===== src/rtl/serializer_tx.sv =====
// serializer_tx: shifts a parallel word out LSB-first as data/strobe pairs, gated per word by the remote ready line.
module serializer_tx #(
    parameter int DATA_WIDTH    = 8,
    parameter int SETUP_CYCLES  = 10,
    parameter int STROBE_CYCLES = 10
) (
    input  logic                  clock,
    input  logic                  reset,
    input  logic [DATA_WIDTH-1:0] word_in,
    input  logic                  load_in,
    output logic                  ready_out,
    input  logic                  status_in,
    output logic                  data_out,
    output logic                  write_out,
    output logic                  done_out
);
    localparam int MAX_CYCLES = SETUP_CYCLES > STROBE_CYCLES ? SETUP_CYCLES : STROBE_CYCLES;
    localparam int CW = MAX_CYCLES > 1 ? $clog2(MAX_CYCLES) : 1;
    localparam int IW = $clog2(DATA_WIDTH);

    typedef enum logic [2:0] {IDLE, WAIT_READY, SETUP, STROBE, DONE} state_t;

    state_t                state, state_nx;
    logic [DATA_WIDTH-1:0] shift_q, shift_nx;
    logic [IW-1:0]         bit_idx, bit_idx_nx;
    logic [CW-1:0]         cnt, cnt_nx;
    logic                  data_nx, write_nx, done_nx;

    assign ready_out = (state == IDLE);

    always_ff @(posedge clock or negedge reset) begin
        if (!reset) begin
            state     <= IDLE;
            shift_q   <= '0;
            bit_idx   <= '0;
            cnt       <= '0;
            data_out  <= 1'b0;
            write_out <= 1'b0;
            done_out  <= 1'b0;
        end else begin
            state     <= state_nx;
            shift_q   <= shift_nx;
            bit_idx   <= bit_idx_nx;
            cnt       <= cnt_nx;
            data_out  <= data_nx;
            write_out <= write_nx;
            done_out  <= done_nx;
        end
    end

    // Outputs are computed one edge ahead so data changes only together with the strobe falling edge.
    always_comb begin
        state_nx   = state;
        shift_nx   = shift_q;
        bit_idx_nx = bit_idx;
        cnt_nx     = cnt;
        data_nx    = data_out;
        write_nx   = write_out;
        done_nx    = 1'b0;
        case (state)
            IDLE: begin
                data_nx  = 1'b0;
                write_nx = 1'b0;
                if (load_in) begin
                    shift_nx   = word_in;
                    bit_idx_nx = '0;
                    state_nx   = WAIT_READY;
                end
            end
            WAIT_READY: begin
                if (status_in) begin
                    state_nx = SETUP;
                    cnt_nx   = CW'(SETUP_CYCLES - 1);
                    data_nx  = shift_q[0];
                end
            end
            SETUP: begin
                if (cnt == '0) begin
                    state_nx = STROBE;
                    cnt_nx   = CW'(STROBE_CYCLES - 1);
                    write_nx = 1'b1;
                end else begin
                    cnt_nx = cnt - 1'b1;
                end
            end
            STROBE: begin
                if (cnt == '0) begin
                    write_nx = 1'b0;
                    if (bit_idx == IW'(DATA_WIDTH - 1)) begin
                        state_nx = DONE;
                        done_nx  = 1'b1;
                        data_nx  = 1'b0;
                    end else begin
                        state_nx   = SETUP;
                        shift_nx   = shift_q >> 1;
                        bit_idx_nx = bit_idx + 1'b1;
                        cnt_nx     = CW'(SETUP_CYCLES - 1);
                        data_nx    = shift_q[1];
                    end
                end else begin
                    cnt_nx = cnt - 1'b1;
                end
            end
            DONE: begin
                state_nx = IDLE;
                data_nx  = 1'b0;
                write_nx = 1'b0;
            end
            default: state_nx = IDLE;
        endcase
    end
endmodule

===== config.mk =====
export PLATFORM = ihp-sg13g2
export DESIGN_NAME = serializer_tx
export DESIGN_NICKNAME = d
export VERILOG_FILES = /design/src/rtl/serializer_tx.sv
export SDC_FILE = /design/constraint.sdc
export NUM_CORES = 1
export LEC_CHECK = 0
export ABC_AREA = 1
export BUFFER_PORTS_ARGS = -buffer_cell sg13g2_buf_1
export CORE_MARGIN = 35
export CORE_UTILIZATION = 45
export CTS_BUF_LIST = sg13g2_buf_4 sg13g2_buf_8 sg13g2_buf_16
export CTS_CLUSTER_SIZE = 4
export DETAILED_ROUTE_END_ITERATION = 7
export GPL_TIMING_DRIVEN = 0
export HOLD_SLACK_MARGIN = 0.03
export PLACE_DENSITY = 0.69
export SYNTH_ARGS = -nofsm -noshare
export SYNTH_HDL_FRONTEND = slang
export SYNTH_SLANG_ARGS = --single-unit

===== constraint.sdc =====
create_clock -name clock -period 1.2 [get_ports clock]
set_clock_uncertainty 0.15 [all_clocks]
set_input_delay 0.24 -clock clock [delete_from_list [all_inputs] [get_ports clock]]
set_output_delay 0.24 -clock clock [all_outputs]
set_load 0.1 [all_outputs]

===== ihp-sg13g2_excerpts/config.mk =====
# Excerpt of ihp-sg13g2/config.mk
# The design's config.mk overrides what is set with ?=.
export DONT_USE_CELLS += \
sg13g2_lgcp_1 \
sg13g2_sighold \
sg13g2_slgcp_1 \
sg13g2_dfrbp_2
export IO_PLACER_V ?= Metal2
export IO_PLACER_H ?= Metal3
export MIN_ROUTING_LAYER    ?= Metal2
export MAX_ROUTING_LAYER    ?= Metal5

===== ihp-sg13g2_excerpts/tech.lef =====
# Excerpt of ihp-sg13g2/lef/sg13g2_tech.lef
LAYER Metal1
  TYPE ROUTING ;
  DIRECTION HORIZONTAL ;
  PITCH 0.42 ;
  WIDTH 0.16 ;
END Metal1
LAYER Metal2
  TYPE ROUTING ;
  DIRECTION VERTICAL ;
  PITCH 0.48 ;
  WIDTH 0.20 ;
END Metal2
LAYER Metal3
  TYPE ROUTING ;
  DIRECTION HORIZONTAL ;
  PITCH 0.42 ;
  WIDTH 0.20 ;
END Metal3
LAYER Metal4
  TYPE ROUTING ;
  DIRECTION VERTICAL ;
  PITCH 0.48 ;
  WIDTH 0.20 ;
END Metal4
LAYER Metal5
  TYPE ROUTING ;
  DIRECTION HORIZONTAL ;
  PITCH 0.42 ;
  WIDTH 0.20 ;
END Metal5
# Excerpt of ihp-sg13g2/lef/sg13g2_stdcell.lef
SITE CoreSite
  CLASS CORE ;
  SIZE 0.48 BY 3.78 ;
END CoreSite

===== ihp-sg13g2_excerpts/setRC.tcl =====
# Excerpt of ihp-sg13g2/setRC.tcl
# Resistance in kohm and capacitance in pF, per um of wire. Final timing uses extracted values instead.
set_layer_rc -layer Metal2 -resistance 2.53519E-03 -capacitance 1.69121E-04
set_layer_rc -layer Metal3 -resistance 1.54329E-03 -capacitance 1.82832E-04
set_layer_rc -layer Metal4 -resistance 6.31424E-04 -capacitance 1.66454E-04
set_layer_rc -layer Metal5 -resistance 6.84051E-04 -capacitance 8.57431E-05
set_wire_rc -signal -resistance 2.07259E-03 -capacitance 1.73072E-04
set_wire_rc -clock -resistance 2.48603E-03 -capacitance 1.44812E-04

===== ihp-sg13g2_excerpts/cells.lib =====
/* An excerpt, not the whole library; the values are those that the flow read. Cells: for some kinds
   of gate, the type with the most instances after synthesis of run 1. It also covers part of the
   worst setup path after layout of run 1. Some of that path's arcs have their delay table, in full.
   Further tables are examples, with their first few index points only. Everything else is left out.
   */
/* ihp-sg13g2/lib/sg13g2_stdcell_typ_1p20V_25C.lib */
library (sg13g2_stdcell_typ_1p20V_25C) {
  delay_model : table_lookup;
  capacitive_load_unit (1,pf);
  leakage_power_unit : "1pW";
  time_unit : "1ns";
  voltage_unit : "1V";
  nom_temperature : 25;
  nom_voltage : 1.2;
  operating_conditions (sg13g2_stdcell_typ_1p20V_25C) {
    process : 1;
    temperature : 25;
    voltage : 1.2;
  }
  power_lut_template (POWER_7x7ds1) {
    variable_1 : input_transition_time;
    variable_2 : total_output_net_capacitance;
  }
  lu_table_template (TIMING_DELAY_7x7ds1) {
    variable_1 : input_net_transition;
    variable_2 : total_output_net_capacitance;
  }
  power_lut_template (passive_POWER_7x1ds1) {
    variable_1 : input_transition_time;
  }
  cell (sg13g2_dfrbpq_1) {
    area : 48.9888;
    cell_leakage_power : 510.516;
    pin (Q) {
      direction : "output";
      function : "IQ";
    }
    pin (CLK) {
      direction : "input";
      capacitance : 0.00276968;
      internal_power () {
        rise_power (passive_POWER_7x1ds1) {
          index_1 ("0.0186, 0.0966");
          values ( \
            "0.0110468, 0.0106605" \
          );
        }
      }
    }
    pin (D) {
      direction : "input";
      capacitance : 0.00141962;
    }
    pin (RESET_B) {
      direction : "input";
      capacitance : 0.00508666;
    }
    ff (IQ,IQN) {
      clear : "RESET_B'";
      clocked_on : "CLK";
      next_state : "D";
    }
  }
  cell (sg13g2_inv_1) {
    area : 5.4432;
    cell_leakage_power : 63.0032;
    pin (Y) {
      direction : "output";
      function : "!(A)";
    }
    pin (A) {
      direction : "input";
      capacitance : 0.00286745;
    }
  }
  cell (sg13g2_inv_2) {
    area : 7.2576;
    pin (Y) {
      direction : "output";
      function : "!(A)";
      timing () {
        related_pin : "A";
        timing_sense : negative_unate;
        timing_type : combinational;
        cell_rise (TIMING_DELAY_7x7ds1) {
          index_1 ("0.0186, 0.0966, 0.174, 0.3294, 0.6408, 1.263, 2.5074");
          index_2 ("0.001, 0.0468, 0.078, 0.1296, 0.216, 0.36, 0.6");
          values ( \
            "0.0178818, 0.0843021, 0.127549, 0.198992, 0.318416, 0.517816, 0.849262", \
            "0.0336635, 0.126716, 0.171697, 0.243441, 0.362913, 0.562381, 0.893961", \
            "0.0413265, 0.160105, 0.210484, 0.285225, 0.40538, 0.604393, 0.936297", \
            "0.0504743, 0.212087, 0.275556, 0.362528, 0.490817, 0.692684, 1.02415", \
            "0.0607632, 0.287058, 0.372857, 0.486796, 0.641531, 0.862875, 1.20346", \
            "0.0707555, 0.383972, 0.507, 0.661913, 0.86813, 1.14253, 1.5285", \
            "0.0768273, 0.504002, 0.678295, 0.903117, 1.18919, 1.56176, 2.05379" \
          );
        }
      }
    }
    pin (A) {
      direction : "input";
      capacitance : 0.00567488;
    }
  }
  cell (sg13g2_nand2_1) {
    area : 7.2576;
    cell_leakage_power : 81.2456;
    pin (Y) {
      direction : "output";
      function : "!(A*B)";
      internal_power () {
        related_pin : "B";
        rise_power (POWER_7x7ds1) {
          index_1 ("0.0186, 0.0966, 0.174");
          index_2 ("0.001, 0.0234");
          values ( \
            "0.00191815, 0.00206323", \
            "0.00176814, 0.00192937", \
            "0.00188254, 0.00186873" \
          );
        }
      }
    }
    pin (A) {
      direction : "input";
      capacitance : 0.00288593;
    }
    pin (B) {
      direction : "input";
      capacitance : 0.00297812;
    }
  }
  cell (sg13g2_nor2_2) {
    area : 10.8864;
    pin (Y) {
      direction : "output";
      function : "!(A+B)";
      timing () {
        related_pin : "B";
        timing_sense : negative_unate;
        timing_type : combinational;
        cell_rise (TIMING_DELAY_7x7ds1) {
          index_1 ("0.0186, 0.0966, 0.174, 0.3294, 0.6408, 1.263, 2.5074");
          index_2 ("0.001, 0.0234, 0.039, 0.0648, 0.108, 0.18, 0.3");
          values ( \
            "0.0310609, 0.0993172, 0.144975, 0.219761, 0.344584, 0.552478, 0.899323", \
            "0.0515849, 0.133242, 0.179925, 0.255235, 0.380412, 0.588677, 0.935714", \
            "0.062146, 0.161613, 0.212425, 0.289809, 0.415365, 0.623506, 0.970105", \
            "0.0767924, 0.204997, 0.266687, 0.354271, 0.486423, 0.696637, 1.04305", \
            "0.0960221, 0.26652, 0.346924, 0.456857, 0.612191, 0.839146, 1.19266", \
            "0.121341, 0.34647, 0.454533, 0.599503, 0.797765, 1.07213, 1.46405", \
            "0.153764, 0.45101, 0.594452, 0.790402, 1.05603, 1.41106, 1.90204" \
          );
        }
      }
    }
    pin (A) {
      direction : "input";
      capacitance : 0.00580332;
    }
    pin (B) {
      direction : "input";
      capacitance : 0.00560432;
    }
  }
}

# [After elaboration in Yosys (flattened, before gate mapping)]
# Cells that the tools add are included.
# W data, S select, Z words.
[word_totals] ff_bits=21 latch_bits=0 ram_bits=0 mem_bits_ro=0 wordCells=61 mem_count=0
[classes] n_addsub=2 n_mul=0 div=0 magnitude_cmp=0 eq_ne=11 shift=0 mux=29 n_bitwise=0 reduce_logical=12
[op_table] cell="$mux W3" count=8
[op_table] cell="$mux W8" count=3
[op_table] cell="$mux W4" count=4
[op_table] cell="$pmux W8 S2" count=1
[op_table] cell="$pmux W3 S4" count=1
[op_table] cell="$pmux W4 S3" count=1
[op_table] cell="$ne A2 B2 Y1 const B" count=5
[op_table] cell="$reduce_and A3 Y1" count=3
[op_table] cell="$reduce_bool A3 Y1" count=3
[op_table] cell="$mux W1" count=8
[op_table] cell="$reduce_and A4 Y1" count=2
[op_table] cell="$eq A3 B2 Y1 const B" count=2
[op_table] cell="$eq A3 B3 Y1 const B" count=2
[op_table] cell="$pmux W1 S3" count=2
[op_table] cell="$pmux W3 S2" count=1
[op_table] cell="$logic_not A4 Y1" count=1
[op_table] cell="$sub A4 B1 Y4 const B" count=1
[op_table] cell="$add A3 B1 Y3 const B" count=1
[op_table] cell="$eq A3 B1 Y1 const B" count=1
[op_table] cell="$logic_not A3 Y1" count=1
[op_table] cell="$ne A3 B3 Y1 const B" count=1
[op_table] cell="$reduce_bool A2 Y1" count=1
[op_table] cell="$reduce_or A2 Y1" count=1

# [Logic depth before layout (Yosys ltp)]
# Gate-level depths: netlist of run 1.
[logic_depth] depth_word=4 ltp_mapped=9 mapped_depth_nobuf=9

# [Worst setup path after synthesis of run 1]
# No wires, ideal clock.
[synth_path] path_type="register to output" from="register state[0]" to="output port ready_out" arrival_ns=0.971 setup_slack_ns=-0.161 path_stages_with_launch=4 cell_sequence="dfrbpq_1 > inv_1 > nand2_1 > nor2_1"
[synth_between] elab_chain_cells=1
[synth_lines] item="start: declaration" line_no="23" rtl="state_t state, state_nx;"
[synth_lines] item="start signal: assignment" line_no="41" rtl="state <= state_nx;"
[synth_lines] item="$logic_not A3 Y1" line_no="29" rtl="assign ready_out = (state == IDLE);"
[synth_lines] item="end: declaration" line_no="11" rtl="output logic ready_out,"
# No other way between the ends.

# [Worst setup path in the final report of run 1]
[layout_path] from="register state[1]" to="register shift_q[7]"
[layout_between] elab_chain_cells=3 elab_cells_between_ends=8 classes_between="eq/ne (4); mux (1); reduce/logical (3)"
[layout_lines] item="$eq A3 B2 Y1 / $logic_not A3 Y1 (equally long branches)" line_no="60" rtl="case (state)"
[layout_lines] item="$ne A2 B2 Y1 (no source line) / $reduce_bool A2 Y1 (equally long branches)"
[layout_lines] item="$reduce_and A4 Y1 (no source line)"
[layout_lines] item="end signal: assignment" line_no="42" rtl="shift_q <= shift_nx;"
[layout_lines] item="end: declaration" line_no="24" rtl="logic [DATA_WIDTH-1:0] shift_q, shift_nx;"
# Several ways; a longest one is shown, not always the timed one.
# A chain may end at the register's enable or synchronous reset.

# [The excerpt's cells in the synthesized netlist of run 1]
[synth_cells_by_type] lib_cell="nand2_1" count=36 area_um2=261.3
[synth_cells_by_type] lib_cell="dfrbpq_1" count=21 area_um2=1028.8
[synth_cells_by_type] lib_cell="inv_1" count=19 area_um2=103.4
[synth_cells_by_type] lib_cell="nor2_2" count=4 area_um2=43.5
[synth_cells_by_type] lib_cell="inv_2" count=2 area_um2=14.5
[synth_cells_by_type] lib_cell="types not in the excerpt (14)" count=71 area_um2=696.7
[synth_cells_by_type] lib_cell="total" count=153 area_um2=2148.2

# [Slew, load and delay along the final worst setup path of run 1]
# With extracted wires. A load is pins plus wire; the timer also models wire resistance, so a delay can differ from the table's value at that load.
[layout_launch] path_type="register to register" launch_clock_arrival_ns=0.1841
[layout_path_arcs] lib_cell="dfrbpq_2" arc="CLK to Q" edge_in_out="rise to fall" input_wire_delay_ns=0.0000 in_slew_ns=0.0418 load_cap_pF=0.0295 arc_delay_ns=0.2166 t_out_ns=0.4007
[layout_path_arcs] lib_cell="nor2_2" arc="B to Y" edge_in_out="fall to rise" input_wire_delay_ns=0.0003 in_slew_ns=0.0576 load_cap_pF=0.0092 arc_delay_ns=0.0687 t_out_ns=0.4697
[layout_path_arcs] lib_cell="nand3_1" arc="A to Y" edge_in_out="rise to fall" input_wire_delay_ns=0.0001 in_slew_ns=0.0597 load_cap_pF=0.0133 arc_delay_ns=0.1353 t_out_ns=0.6050
[layout_path_arcs] lib_cell="buf_1" arc="A to X" edge_in_out="fall to fall" input_wire_delay_ns=0.0001 in_slew_ns=0.1322 load_cap_pF=0.0044 arc_delay_ns=0.1033 t_out_ns=0.7085
[layout_path_arcs] lib_cell="buf_1" arc="A to X" edge_in_out="fall to fall" input_wire_delay_ns=0.0000 in_slew_ns=0.0274 load_cap_pF=0.0052 arc_delay_ns=0.0667 t_out_ns=0.7752
[layout_path_arcs] lib_cell="buf_1" arc="A to X" edge_in_out="fall to fall" input_wire_delay_ns=0.0000 in_slew_ns=0.0258 load_cap_pF=0.0077 arc_delay_ns=0.0722 t_out_ns=0.8475
[layout_path_arcs] lib_cell="buf_1" arc="A to X" edge_in_out="fall to fall" input_wire_delay_ns=0.0001 in_slew_ns=0.0329 load_cap_pF=0.0081 arc_delay_ns=0.0763 t_out_ns=0.9239
[layout_path_arcs] lib_cell="buf_1" arc="A to X" edge_in_out="fall to fall" input_wire_delay_ns=0.0001 in_slew_ns=0.0344 load_cap_pF=0.0065 arc_delay_ns=0.0729 t_out_ns=0.9969
[layout_path_arcs] lib_cell="inv_2" arc="A to Y" edge_in_out="fall to rise" input_wire_delay_ns=0.0001 in_slew_ns=0.0297 load_cap_pF=0.0126 arc_delay_ns=0.0378 t_out_ns=1.0347
[layout_path_arcs] lib_cell="nand2_2" arc="A to Y" edge_in_out="rise to fall" input_wire_delay_ns=0.0002 in_slew_ns=0.0335 load_cap_pF=0.0068 arc_delay_ns=0.0450 t_out_ns=1.0799
[layout_path_arcs] lib_cell="nand2_2" arc="B to Y" edge_in_out="fall to rise" input_wire_delay_ns=0.0000 in_slew_ns=0.0343 load_cap_pF=0.0024 arc_delay_ns=0.0316 t_out_ns=1.1116
[layout_capture] arrival_ns=1.1116 t_required_ns=1.1234 setup_slack_ns=0.0118

==> results.ini, run 1 <==
[sta]
holdWs_ps=72.1
setup-violations-final=0
fanout_violations=0
max_slew_margin_pct=83.1
finalHoldViolCount=0
tightestPinTransition_ps=423
rsz0062_at_grt=yes
fin_crit_ps=1190
fin_crit_sh_pct=99.0
drv_slew=0
fmax_mhz=842

[floorplanning]
io_pins=16
coreArea_um2=4410
die_width_um=139
num_tap_cells=0
fp.dieH_um=139
fp.dieArea_um2=19300
initial_core_util_pct=48.7
std_cell_rows=17

[power]
p_leak_nw=123
p_int_mw=1.99
power.density_nw_per_um2=1110
p_sw_share_pct=32.5
p_switching_uw=958
peakVddDrop_mv=11.1
seq_power_share_pct=48.8
power_mw=2.95
combPwrFrac_pct=40.2
pwr-share-clk_pct=11.0

[clock_tree]
h-tree-depth=2
clock_sinks=21
cts_root_buf=buf_4
cts_made_buffers=5
cts_buffer_depth=2
insertion_delay_ps=190
path_clk_slew_ps=40
cts_tree=done

[critical_path]
worstPathRequired_ps=1120
r2r-end=shift_q[7]$_DFFE_PN0P_
setup.worst_path.class=reg -> reg
ff2ff_setup_slack_ps=10
rr_worst_depth=10
timing.rr.start=state[1]$_DFFE_PN0P_
worstPathArrival_ps=1110
crit_path_end=shift_q[7]$_DFFE_PN0P_
setup.worst_path.end_class=flop
cp-start-kind=flop
cp-startpoint=state[1]$_DFFE_PN0P_
worstPathMaxFanout=5

[placement]
hpwl_um=2970
gp_congestion=0.468
placed_area_um2=2300
port_buffers=15

[routing]
initialDrtViolationCount=56
dr_wl_metal3_um=1650
wl_metal4_um=239
routed_via_density=5.37
drt-pass1-iter-count=4
wl_per_cell_um=20.9
ant_nets=0
wl_metal2_um=2370
drt_wl_total_um=4260
dr_total_vias=1095
drcViolationCount=0

[status]
status=completed

[job]
maxCapViolCount=0

[worst_hold_path]
hold_class=in -> reg
worstHoldStart=word_in[7]
hold_depth=3

[grt]
track_usage_pct=2.95
grt_pass1_wl_um=6490
grt_pass1_vias=1048
grt_max_degree=9
antenna_found_initial=0
grt_remaining_overflow=0

[finish]
final_layout_size_suffix_gt1_share_pct=25.5
nets=215
synthToLayoutAreaGrowth_pct=23.3
layout.area.seq_um2=1040
fin_area_um2=2650
n_antenna_cell=0
nFillCells=252
multi_input_area_um2=973

[synthesis]
syn_area_per_cell_um2=14.0
synthCells=153
synth_cell_types=19
ys_warn_count=1
synth_area_um2=2150
yosys_register_bits=21
synth_nets=165
yosysSeqAreaShare_pct=47.9

## through the flow
step / worst slack, ps / TNS, ps / util (%) / std cells
floorplan: 107 / 0 / - / 153
global route: -92.9 / -382 / 60.1 / 204
detailed placement: -241 / -1960 / 52.1 / 173
global placement: -22.6 / -48.7 / 51.3 / 168
CTS: 3.10 / 0 / 57.3 / 196
finish: 11.7 / 0 / 60.1 / 204
## layout make-up
type                    count  share of cell area, %
flip-flops and latches     21                   39.1
inverters                  22                   5.07
clock buffers               5                   2.74
plain buffers               2                   1.23
clock inverters             3                  0.616
repair buffers             43                   14.5
multi-input cells         108                   36.7
## kinds of logic after synthesis
family                 after synthesis  share of synthesized area [%]
AND/OR/NAND/NOR                     92                           37.6
buffers and inverters               24                           7.52
flip-flops                          21                           47.9
AO/OA/AOI/OAI                       15                           6.33
XOR/XNOR                             1                          0.676
## critical path, cell delays in order, from the launching register on
cell	delay (ps)
dfrbpq_2	220
nor2_2	70
nand3_1	140
buf_1	100
buf_1	70
buf_1	70
buf_1	80
buf_1	70
inv_2	40
nand2_2	50
nand2_2	30
## sequential cells by signal (all words and copies together), names as in the netlist
| signal | flops |
|---|---|
| shift_q | 8 |
| cnt | 4 |
| bit_idx | 3 |
| state | 3 |
| data_out | 1 |
| done_out | 1 |
| write_out | 1 |
## Yosys cell counts
library cell  instances  area (um^2)
inv_1                19          103
nor2b_2               1         12.7
o21ai_1              11         99.8
xnor2_1               1         14.5
nor2_2                4         43.5
nor2b_1               1         9.07
nand2_2              24          261
inv_4                 1         10.9
nor3_1                3         27.2
inv_2                 2         14.5
buf_2                 1         9.07
nand2_1              36          261
nand2b_1              2         18.1
buf_8                 1         23.6
nand4_1               1         10.9
nor2_1               10         72.6
dfrbpq_1             21         1030
a21oi_1               4         36.3
nand3_1              10         90.7
## what timing repair did
action                                  in CTS  in global routing
hold buffers                                 0                  0
endpoints found under the setup margin      10                 15
gates resized for setup                     10                  9
setup buffers                               16                  8
pin swaps                                    6                  9
endpoints found under the hold margin        0                  0
## per-layer routing
metal	part of all wire (%)	global-route usage (%)
Metal3	39	4.52
Metal4	5.6	0
Metal5	0	0
Metal2	56	7.57
## cells in the final DEF, fill, tap and decap left out, drive strengths merged
cell type	Yosys	final
nand2	60	60
buf	2	50
inv	22	25
dfrbpq	21	21
nor2	14	14
o21ai	11	11
nand3	10	10
a21oi	4	4
nor3	3	3
nand2b	2	2
nor2b	2	2
xnor2	1	1
nand4	1	1
## worst min path at each step
stage / to / slack [ps]
2_1_floorplan: shift_q[7]$_DFFE_PN0P_ / 120
3_3_place_gp: data_out$_DFFE_PN0P_ / 120
3_5_place_dp: data_out$_DFFE_PN0P_ / 130
4_1_cts: shift_q[7]$_DFFE_PN0P_ / 70
5_1_grt: shift_q[7]$_DFFE_PN0P_ / 70
6_report: shift_q[7]$_DFFE_PN0P_ / 70
## power by group through the flow
stage | Clock (mW) | Combinational (mW) | Sequential (mW)
4_1_cts | 0.334 | 1.03 | 1.44
5_1_grt | 0.356 | 1.31 | 1.46
3_5_place_dp | 0 | 0.956 | 1.45
3_3_place_gp | 0 | 0.906 | 1.44
6_report | 0.324 | 1.19 | 1.44
2_1_floorplan | 0 | 0.656 | 1.53
(Power assumes the default switching activity.)
==> run 2, diff against run 1 <==
Settings changed: CORE_UTILIZATION 45 to 50, PLACE_DENSITY 0.69 to 0.75.
==> run 2 against run 1 <==
Utilization grew 5.2 points; via count shrank 8.2%; count of clock-buffer cells in the layout is the same; combinational power shrank 8%; setup slack gained 8.2 ps; global-route usage shrank 0.12 points; first-iteration DRC count shrank 3.6%; die area shrank 5.0%; power shrank 2.8%; clock power is essentially flat; non-clock buffer count shrank 9.
==> results.ini, run 2 (synthesized netlist as in run 1, its figures left out) <==
[status]
status=completed  ; unchanged

[floorplanning]
std_cell_rows=16  ; was 17
io_pins=16  ; unchanged
coreArea_um2=3950  ; was 4410 um^2
fp.dieH_um=136  ; was 139 um
num_tap_cells=0  ; unchanged
fp.dieArea_um2=18400  ; was 19300 um^2
initial_core_util_pct=54.4  ; was 48.7%
die_width_um=136  ; was 139 um

[worst_hold_path]
hold_depth=3  ; unchanged
hold_class=in -> reg  ; unchanged

[finish]
synthToLayoutAreaGrowth_pct=19.8  ; was 23.3%
reg.largest.list=shift_q x8, cnt x4  ; unchanged
regMostFlops=shift_q  ; unchanged
final_layout_size_suffix_gt1_share_pct=27.7  ; was 25.5%
largest_reg_flops=8  ; unchanged
final_cell_mix=nand2_1, buf_1, nand2_2  ; was buf_1, nand2_1, nand2_2
layout_commonest_cell=nand2_1  ; was buf_1
stdcell_count=195  ; was 204
nets=206  ; was 215
n_antenna_cell=0  ; unchanged

[clock_tree]
cts_tree=done  ; unchanged
clock_sinks=21  ; unchanged
cts_buffer_depth=2  ; unchanged
cts_made_buffers=5  ; unchanged
cts_root_buf=buf_4  ; unchanged
path_clk_slew_ps=40  ; about the same
insertion_delay_ps=190  ; about the same
cts_hold_buf=0  ; unchanged
h-tree-depth=2  ; unchanged

[critical_path]
cp-start-kind=flop  ; unchanged
setup.worst_path.end_class=flop  ; unchanged
setup.worst_path.class=reg -> reg  ; unchanged
ff2ff_setup_slack_ps=20  ; was 10 ps
worstPathMaxFanout=5  ; unchanged
worstPathRequired_ps=1130  ; was 1120 ps
worstPathArrival_ps=1110  ; about the same
rr_worst_depth=8  ; was 10

[sta]
fin_crit_sh_pct=98.3  ; was 99.0%
fanout_violations=0  ; unchanged
fin_crit_ps=1180  ; was 1190 ps
drv_slew=0  ; unchanged
max_slew_margin_pct=82.8  ; was 83.1%
timing.setup.tns_ps=0  ; unchanged
finalHoldViolCount=0  ; unchanged
rsz0062_at_grt=yes  ; unchanged
tightestPinTransition_ps=430  ; was 423 ps
fmax_mhz=847  ; was 842 MHz
setup-violations-final=0  ; unchanged

[routing]
drcViolationCount=0  ; unchanged
routed_via_density=5.15  ; was 5.37
initialDrtViolationCount=54  ; was 56
wl_per_cell_um=19.5  ; was 20.9 um
drt-pass1-iter-count=4  ; unchanged
dr_total_vias=1005  ; was 1095
ant_nets=0  ; unchanged
drt_wl_total_um=3800  ; was 4260 um

[job]
maxCapViolCount=0  ; unchanged

[grt]
grt_max_degree=9  ; unchanged
grt_pass1_wl_um=5800  ; was 6490 um
antenna_found_initial=0  ; unchanged
track_usage_pct=2.83  ; was 2.95%
grt_remaining_overflow=0  ; unchanged
grt_pass1_vias=958  ; was 1048

[placement]
hpwl_um=2870  ; was 2970 um
gp_congestion=0.485  ; was 0.468
dp.cells=173  ; unchanged
port_buffers=15  ; unchanged

[power]
p_leak_nw=103  ; was 123 nW
peakVddDrop_mv=10.2  ; was 11.1 mV
power.density_nw_per_um2=1110  ; about the same

-- run 2: critical path: stages, from the launching register on --
cell      delay (ps)
dfrbpq_2         220
nor2_2            80
nand3_1          150
nand2_2           80
nand3_1          120
buf_8            110
buf_2             80
nand2_2           30
nand2_2           40
-- run 2: power by group --
group / internal [mW] / switching, mW
logic: 0.465 / 0.635
clock network: 0.161 / 0.162
registers: 1.32 / 0.123
-- run 2: final timing paths --
| kind | to | from |
|---|---|---|
| max | shift_q[0]$_DFFE_PN0P_ | state[1]$_DFFE_PN0P_ |
| min | shift_q[7]$_DFFE_PN0P_ | word_in[7] |
| max reg2reg | shift_q[0]$_DFFE_PN0P_ | state[1]$_DFFE_PN0P_ |
| min reg2reg | data_out$_DFFE_PN0P_ | data_out$_DFFE_PN0P_ |
| max in group asynchronous | cnt[2]$_DFFE_PN0P_ | reset |
| min in group asynchronous | shift_q[6]$_DFFE_PN0P_ | reset |
-- run 2: through the flow --
step                      hold slack (ps)  worst slack (ps)  total power [mW]  utilization [%]  area, um^2
after floorplan                       119               107              2.19                -        2150
after global placement                125             -21.3              2.34             57.3        2260
after detailed placement              131              -230              2.39             58.2        2300
after CTS                            66.4              8.00              2.79             63.4        2500
after global routing                 53.4             -17.6              3.02             65.2        2570
final                                63.1              20.0              2.86             65.2        2570
-- run 2: repair_timing --
item,4_1_cts,5_1_grt
pin swaps,6,12
gates resized for setup,11,8
endpoints found under the setup margin,11,13
setup buffers,10,5
-- run 2: layout make-up --
type                            instances  area [um^2]
Fill cell                             197         1370
Sequential cell                        21         1040
Multi-Input combinational cell        108          973
Timing Repair Buffer                   34          312
Inverter                               22          132
Clock buffer                            5         72.6
Buffer                                  2         32.7
Clock inverter                          3         16.3
-- run 2: metal layers --
layer   GRT usage, %  wire length, um  up-vias
Metal5             0                4        -
Metal4             0               79        2
Metal3          4.37             1580       19
Metal2          7.25             2140      411
Metal1             -                -      573
==> run 3, diff against run 2 <==
Settings changed: CORE_MARGIN 35 to 22.
==> run 3 against run 2 <==
The run now ends with negative setup slack unresolved; count of clock-buffer cells in the layout unchanged; power increased by 4.3%; non-clock buffer count increased by 9; utilization decreased by 1.5 points; cell area increased by 3.9%; register-to-register slack got worse by 50 ps; global-route usage increased by 1.8 points; first-iteration DRC count increased by 31%; sequential cell count unchanged; die area decreased by 35%; final cell count increased by 4.6%.
==> results.ini, run 3 (synthesized netlist as in run 1, its figures left out) <==
[status]
status=complete, but fails checks  ; was completed
failed_checks=negative setup slack

[sta]
finalHoldViolCount=0  ; unchanged
fin_ws_ps=-26.1  ; was 20.0 ps
tightestPinTransition_ps=420  ; was 430 ps
fanout_violations=0  ; unchanged
setup-violations-final=10  ; was 0
rsz0062_at_grt=yes  ; unchanged
timing.setup.tns_ps=-144  ; was 0 ps
fin_crit_ps=1230  ; was 1180 ps
max_slew_margin_pct=83.2  ; was 82.8%
drv_slew=0  ; unchanged
fmax_mhz=816  ; was 847 MHz
fin_crit_sh_pct=102  ; was 98.3%

[grt]
grt_busiest_layer=Metal2  ; unchanged
grt_pass1_wl_um=6180  ; was 5800 um
metal2_usage_pct=12.2  ; was 7.25%
grt_pass1_vias=1067  ; was 958
grt_max_degree=9  ; unchanged
grt_remaining_overflow=0  ; unchanged
track_usage_pct=4.66  ; was 2.83%
antenna_found_initial=0  ; unchanged
grtUsagemetal3_pct=7.08  ; was 4.37%
use_metal4_pct=0  ; unchanged

[routing]
wl_metal2_um=2210  ; was 2140 um
drt-pass1-iter-count=4  ; unchanged
wl_per_cell_um=19.6  ; was 19.5 um
routed_via_density=5.40  ; was 5.15
ant_nets=0  ; unchanged
drt_wl_total_um=4010  ; was 3800 um
wl_metal4_um=181  ; was 79 um
dr_wl_metal3_um=1620  ; was 1580 um
drcViolationCount=0  ; unchanged
dr_total_vias=1102  ; was 1005
initialDrtViolationCount=71  ; was 54

[clock_tree]
h-tree-depth=2  ; unchanged
path_clk_slew_ps=50  ; was 40 ps
clock_sinks=21  ; unchanged
cts_buffer_depth=2  ; unchanged
cts_tree=done  ; unchanged
insertion_delay_ps=190  ; about the same
cts_root_buf=buf_4  ; unchanged
cts_made_buffers=5  ; unchanged

[power]
peakVddDrop_mv=12.5  ; was 10.2 mV
seq_power_share_pct=48.4  ; was 50.3%
power.density_nw_per_um2=1120  ; was 1110 nW/um^2
combPwrFrac_pct=41.0  ; was 38.4%
pwr-share-clk_pct=10.6  ; was 11.3%
p_leak_nw=114  ; was 103 nW
p_int_mw=2.03  ; was 1.94 mW
p_switching_uw=958  ; was 920 uW
p_sw_share_pct=32.1  ; about the same

[finish]
synthToLayoutAreaGrowth_pct=24.5  ; was 19.8%
final_layout_size_suffix_gt1_share_pct=28.9  ; was 27.7%
layout_commonest_cell=buf_1  ; was nand2_1
final_cell_mix=buf_1, nand2_1, nand2_2  ; was nand2_1, buf_1, nand2_2
nets=215  ; was 206
largest_reg_flops=8  ; unchanged
n_antenna_cell=0  ; unchanged
stdcell_count=204  ; was 195
regMostFlops=shift_q  ; unchanged
reg.largest.list=shift_q x8, cnt x4  ; unchanged

[critical_path]
worstPathArrival_ps=1150  ; was 1110 ps
timing.rr.start=state[1]$_DFFE_PN0P_  ; unchanged
setup.worst_path.class=reg -> reg  ; unchanged
crit_path_end=bit_idx[1]$_DFFE_PN0P_  ; was shift_q[0]$_DFFE_PN0P_
r2r-end=bit_idx[1]$_DFFE_PN0P_  ; was shift_q[0]$_DFFE_PN0P_
rr_worst_depth=9  ; was 8
cp-start-kind=flop  ; unchanged
ff2ff_setup_slack_ps=-30  ; was 20 ps
setup.worst_path.end_class=flop  ; unchanged
worstPathRequired_ps=1130  ; about the same
cp-startpoint=state[1]$_DFFE_PN0P_  ; unchanged
worstPathMaxFanout=8  ; was 5

[floorplanning]
std_cell_rows=17  ; was 16
fp.dieH_um=110  ; was 136 um
num_tap_cells=0  ; unchanged
fp.dieArea_um2=12000  ; was 18400 um^2
initial_core_util_pct=51.2  ; was 54.4%
die_width_um=110  ; was 136 um
io_pins=16  ; unchanged
coreArea_um2=4190  ; was 3950 um^2

[placement]
dpl_worst_slack_ps=-238  ; was -230 ps
gp_congestion=0.486  ; was 0.485
dp.cells=174  ; was 173
port_buffers=15  ; unchanged
hpwl_um=2750  ; was 2870 um

[worst_hold_path]
hold_class=in -> reg  ; unchanged

[job]
maxCapViolCount=0  ; unchanged

run 3: cell types whose count changed in the layout (fill, tap and decap cells not counted):
cell	change
buf_1	+5
buf_2	+3
buf_8	+2
buf_4	-1
dfrbpq_1	-1
dfrbpq_2	+1
inv_1	+1
inv_2	-1
nand2_1	-1
nand2_2	+1
run 3: final cells by class:
| type | count | area [um^2] |
|---|---|---|
| clock buffers | 5 | 72.6 |
| multi-input cells | 108 | 976 |
| fillers | 214 | 1520 |
| inverters | 22 | 131 |
| plain buffers | 2 | 32.7 |
| repair buffers | 43 | 408 |
| flip-flops and latches | 21 | 1040 |
| clock inverters | 3 | 16.3 |
run 3: routing by layer:
layer | vias to the layer above | share of wire, %
Metal5 | - | 0
Metal2 | 480 | 55
Metal4 | 0 | 4.5
Metal1 | 592 | -
Metal3 | 30 | 40
run 3: metrics by stage:
| step | area [um^2] | total power, mW | hold WS, ps | utilization [%] |
|---|---|---|---|---|
| 3_3_place_gp | 2260 | 2.34 | 123 | 53.9 |
| 3_5_place_dp | 2300 | 2.39 | 129 | 54.9 |
| 2_1_floorplan | 2150 | 2.19 | 119 | - |
| 4_1_cts | 2530 | 2.80 | 60.6 | 60.3 |
| 5_1_grt | 2670 | 3.17 | 57.8 | 63.8 |
| 6_report | 2670 | 2.99 | 67.4 | 63.8 |
run 3: worst max-delay path: stages, from the launching register on:
cell and delay, ps:
dfrbpq_2 220, nor2_2 70, nand3_1 120, buf_1 110
nand2_2 50, nand3_1 120, buf_8 110, buf_16 80
nand2_2 30, nand2_2 40
run 3: power groups by stage:
stage	combinational (mW)	sequential, mW	clock (mW)
2_1_floorplan	0.656	1.53	0
3_5_place_dp	0.945	1.45	0
3_3_place_gp	0.899	1.44	0
5_1_grt	1.34	1.47	0.360
6_report	1.22	1.45	0.318
4_1_cts	1.03	1.44	0.329
run 3: repair_timing:
action                                  4_1_cts  5_1_grt
pin swaps                                     7       12
hold buffers                                  0        0
endpoints found under the hold margin         0        0
endpoints found under the setup margin       11       16
cloned                                        0        0
gates resized for setup                      10       14
setup buffers                                13       10
run 3: worst min-delay path by stage:
stage / from / end / slack, ps / cells past startpoint
2_1_floorplan: shift_q[7]$_DFFE_PN0P_ / shift_q[7]$_DFFE_PN0P_ / 120 / 2
3_3_place_gp: data_out$_DFFE_PN0P_ / data_out$_DFFE_PN0P_ / 120 / 2
3_5_place_dp: data_out$_DFFE_PN0P_ / data_out$_DFFE_PN0P_ / 130 / 2
4_1_cts: word_in[7] / shift_q[7]$_DFFE_PN0P_ / 60 / 3
5_1_grt: word_in[7] / shift_q[7]$_DFFE_PN0P_ / 60 / 3
6_report: word_in[7] / shift_q[7]$_DFFE_PN0P_ / 70 / 3
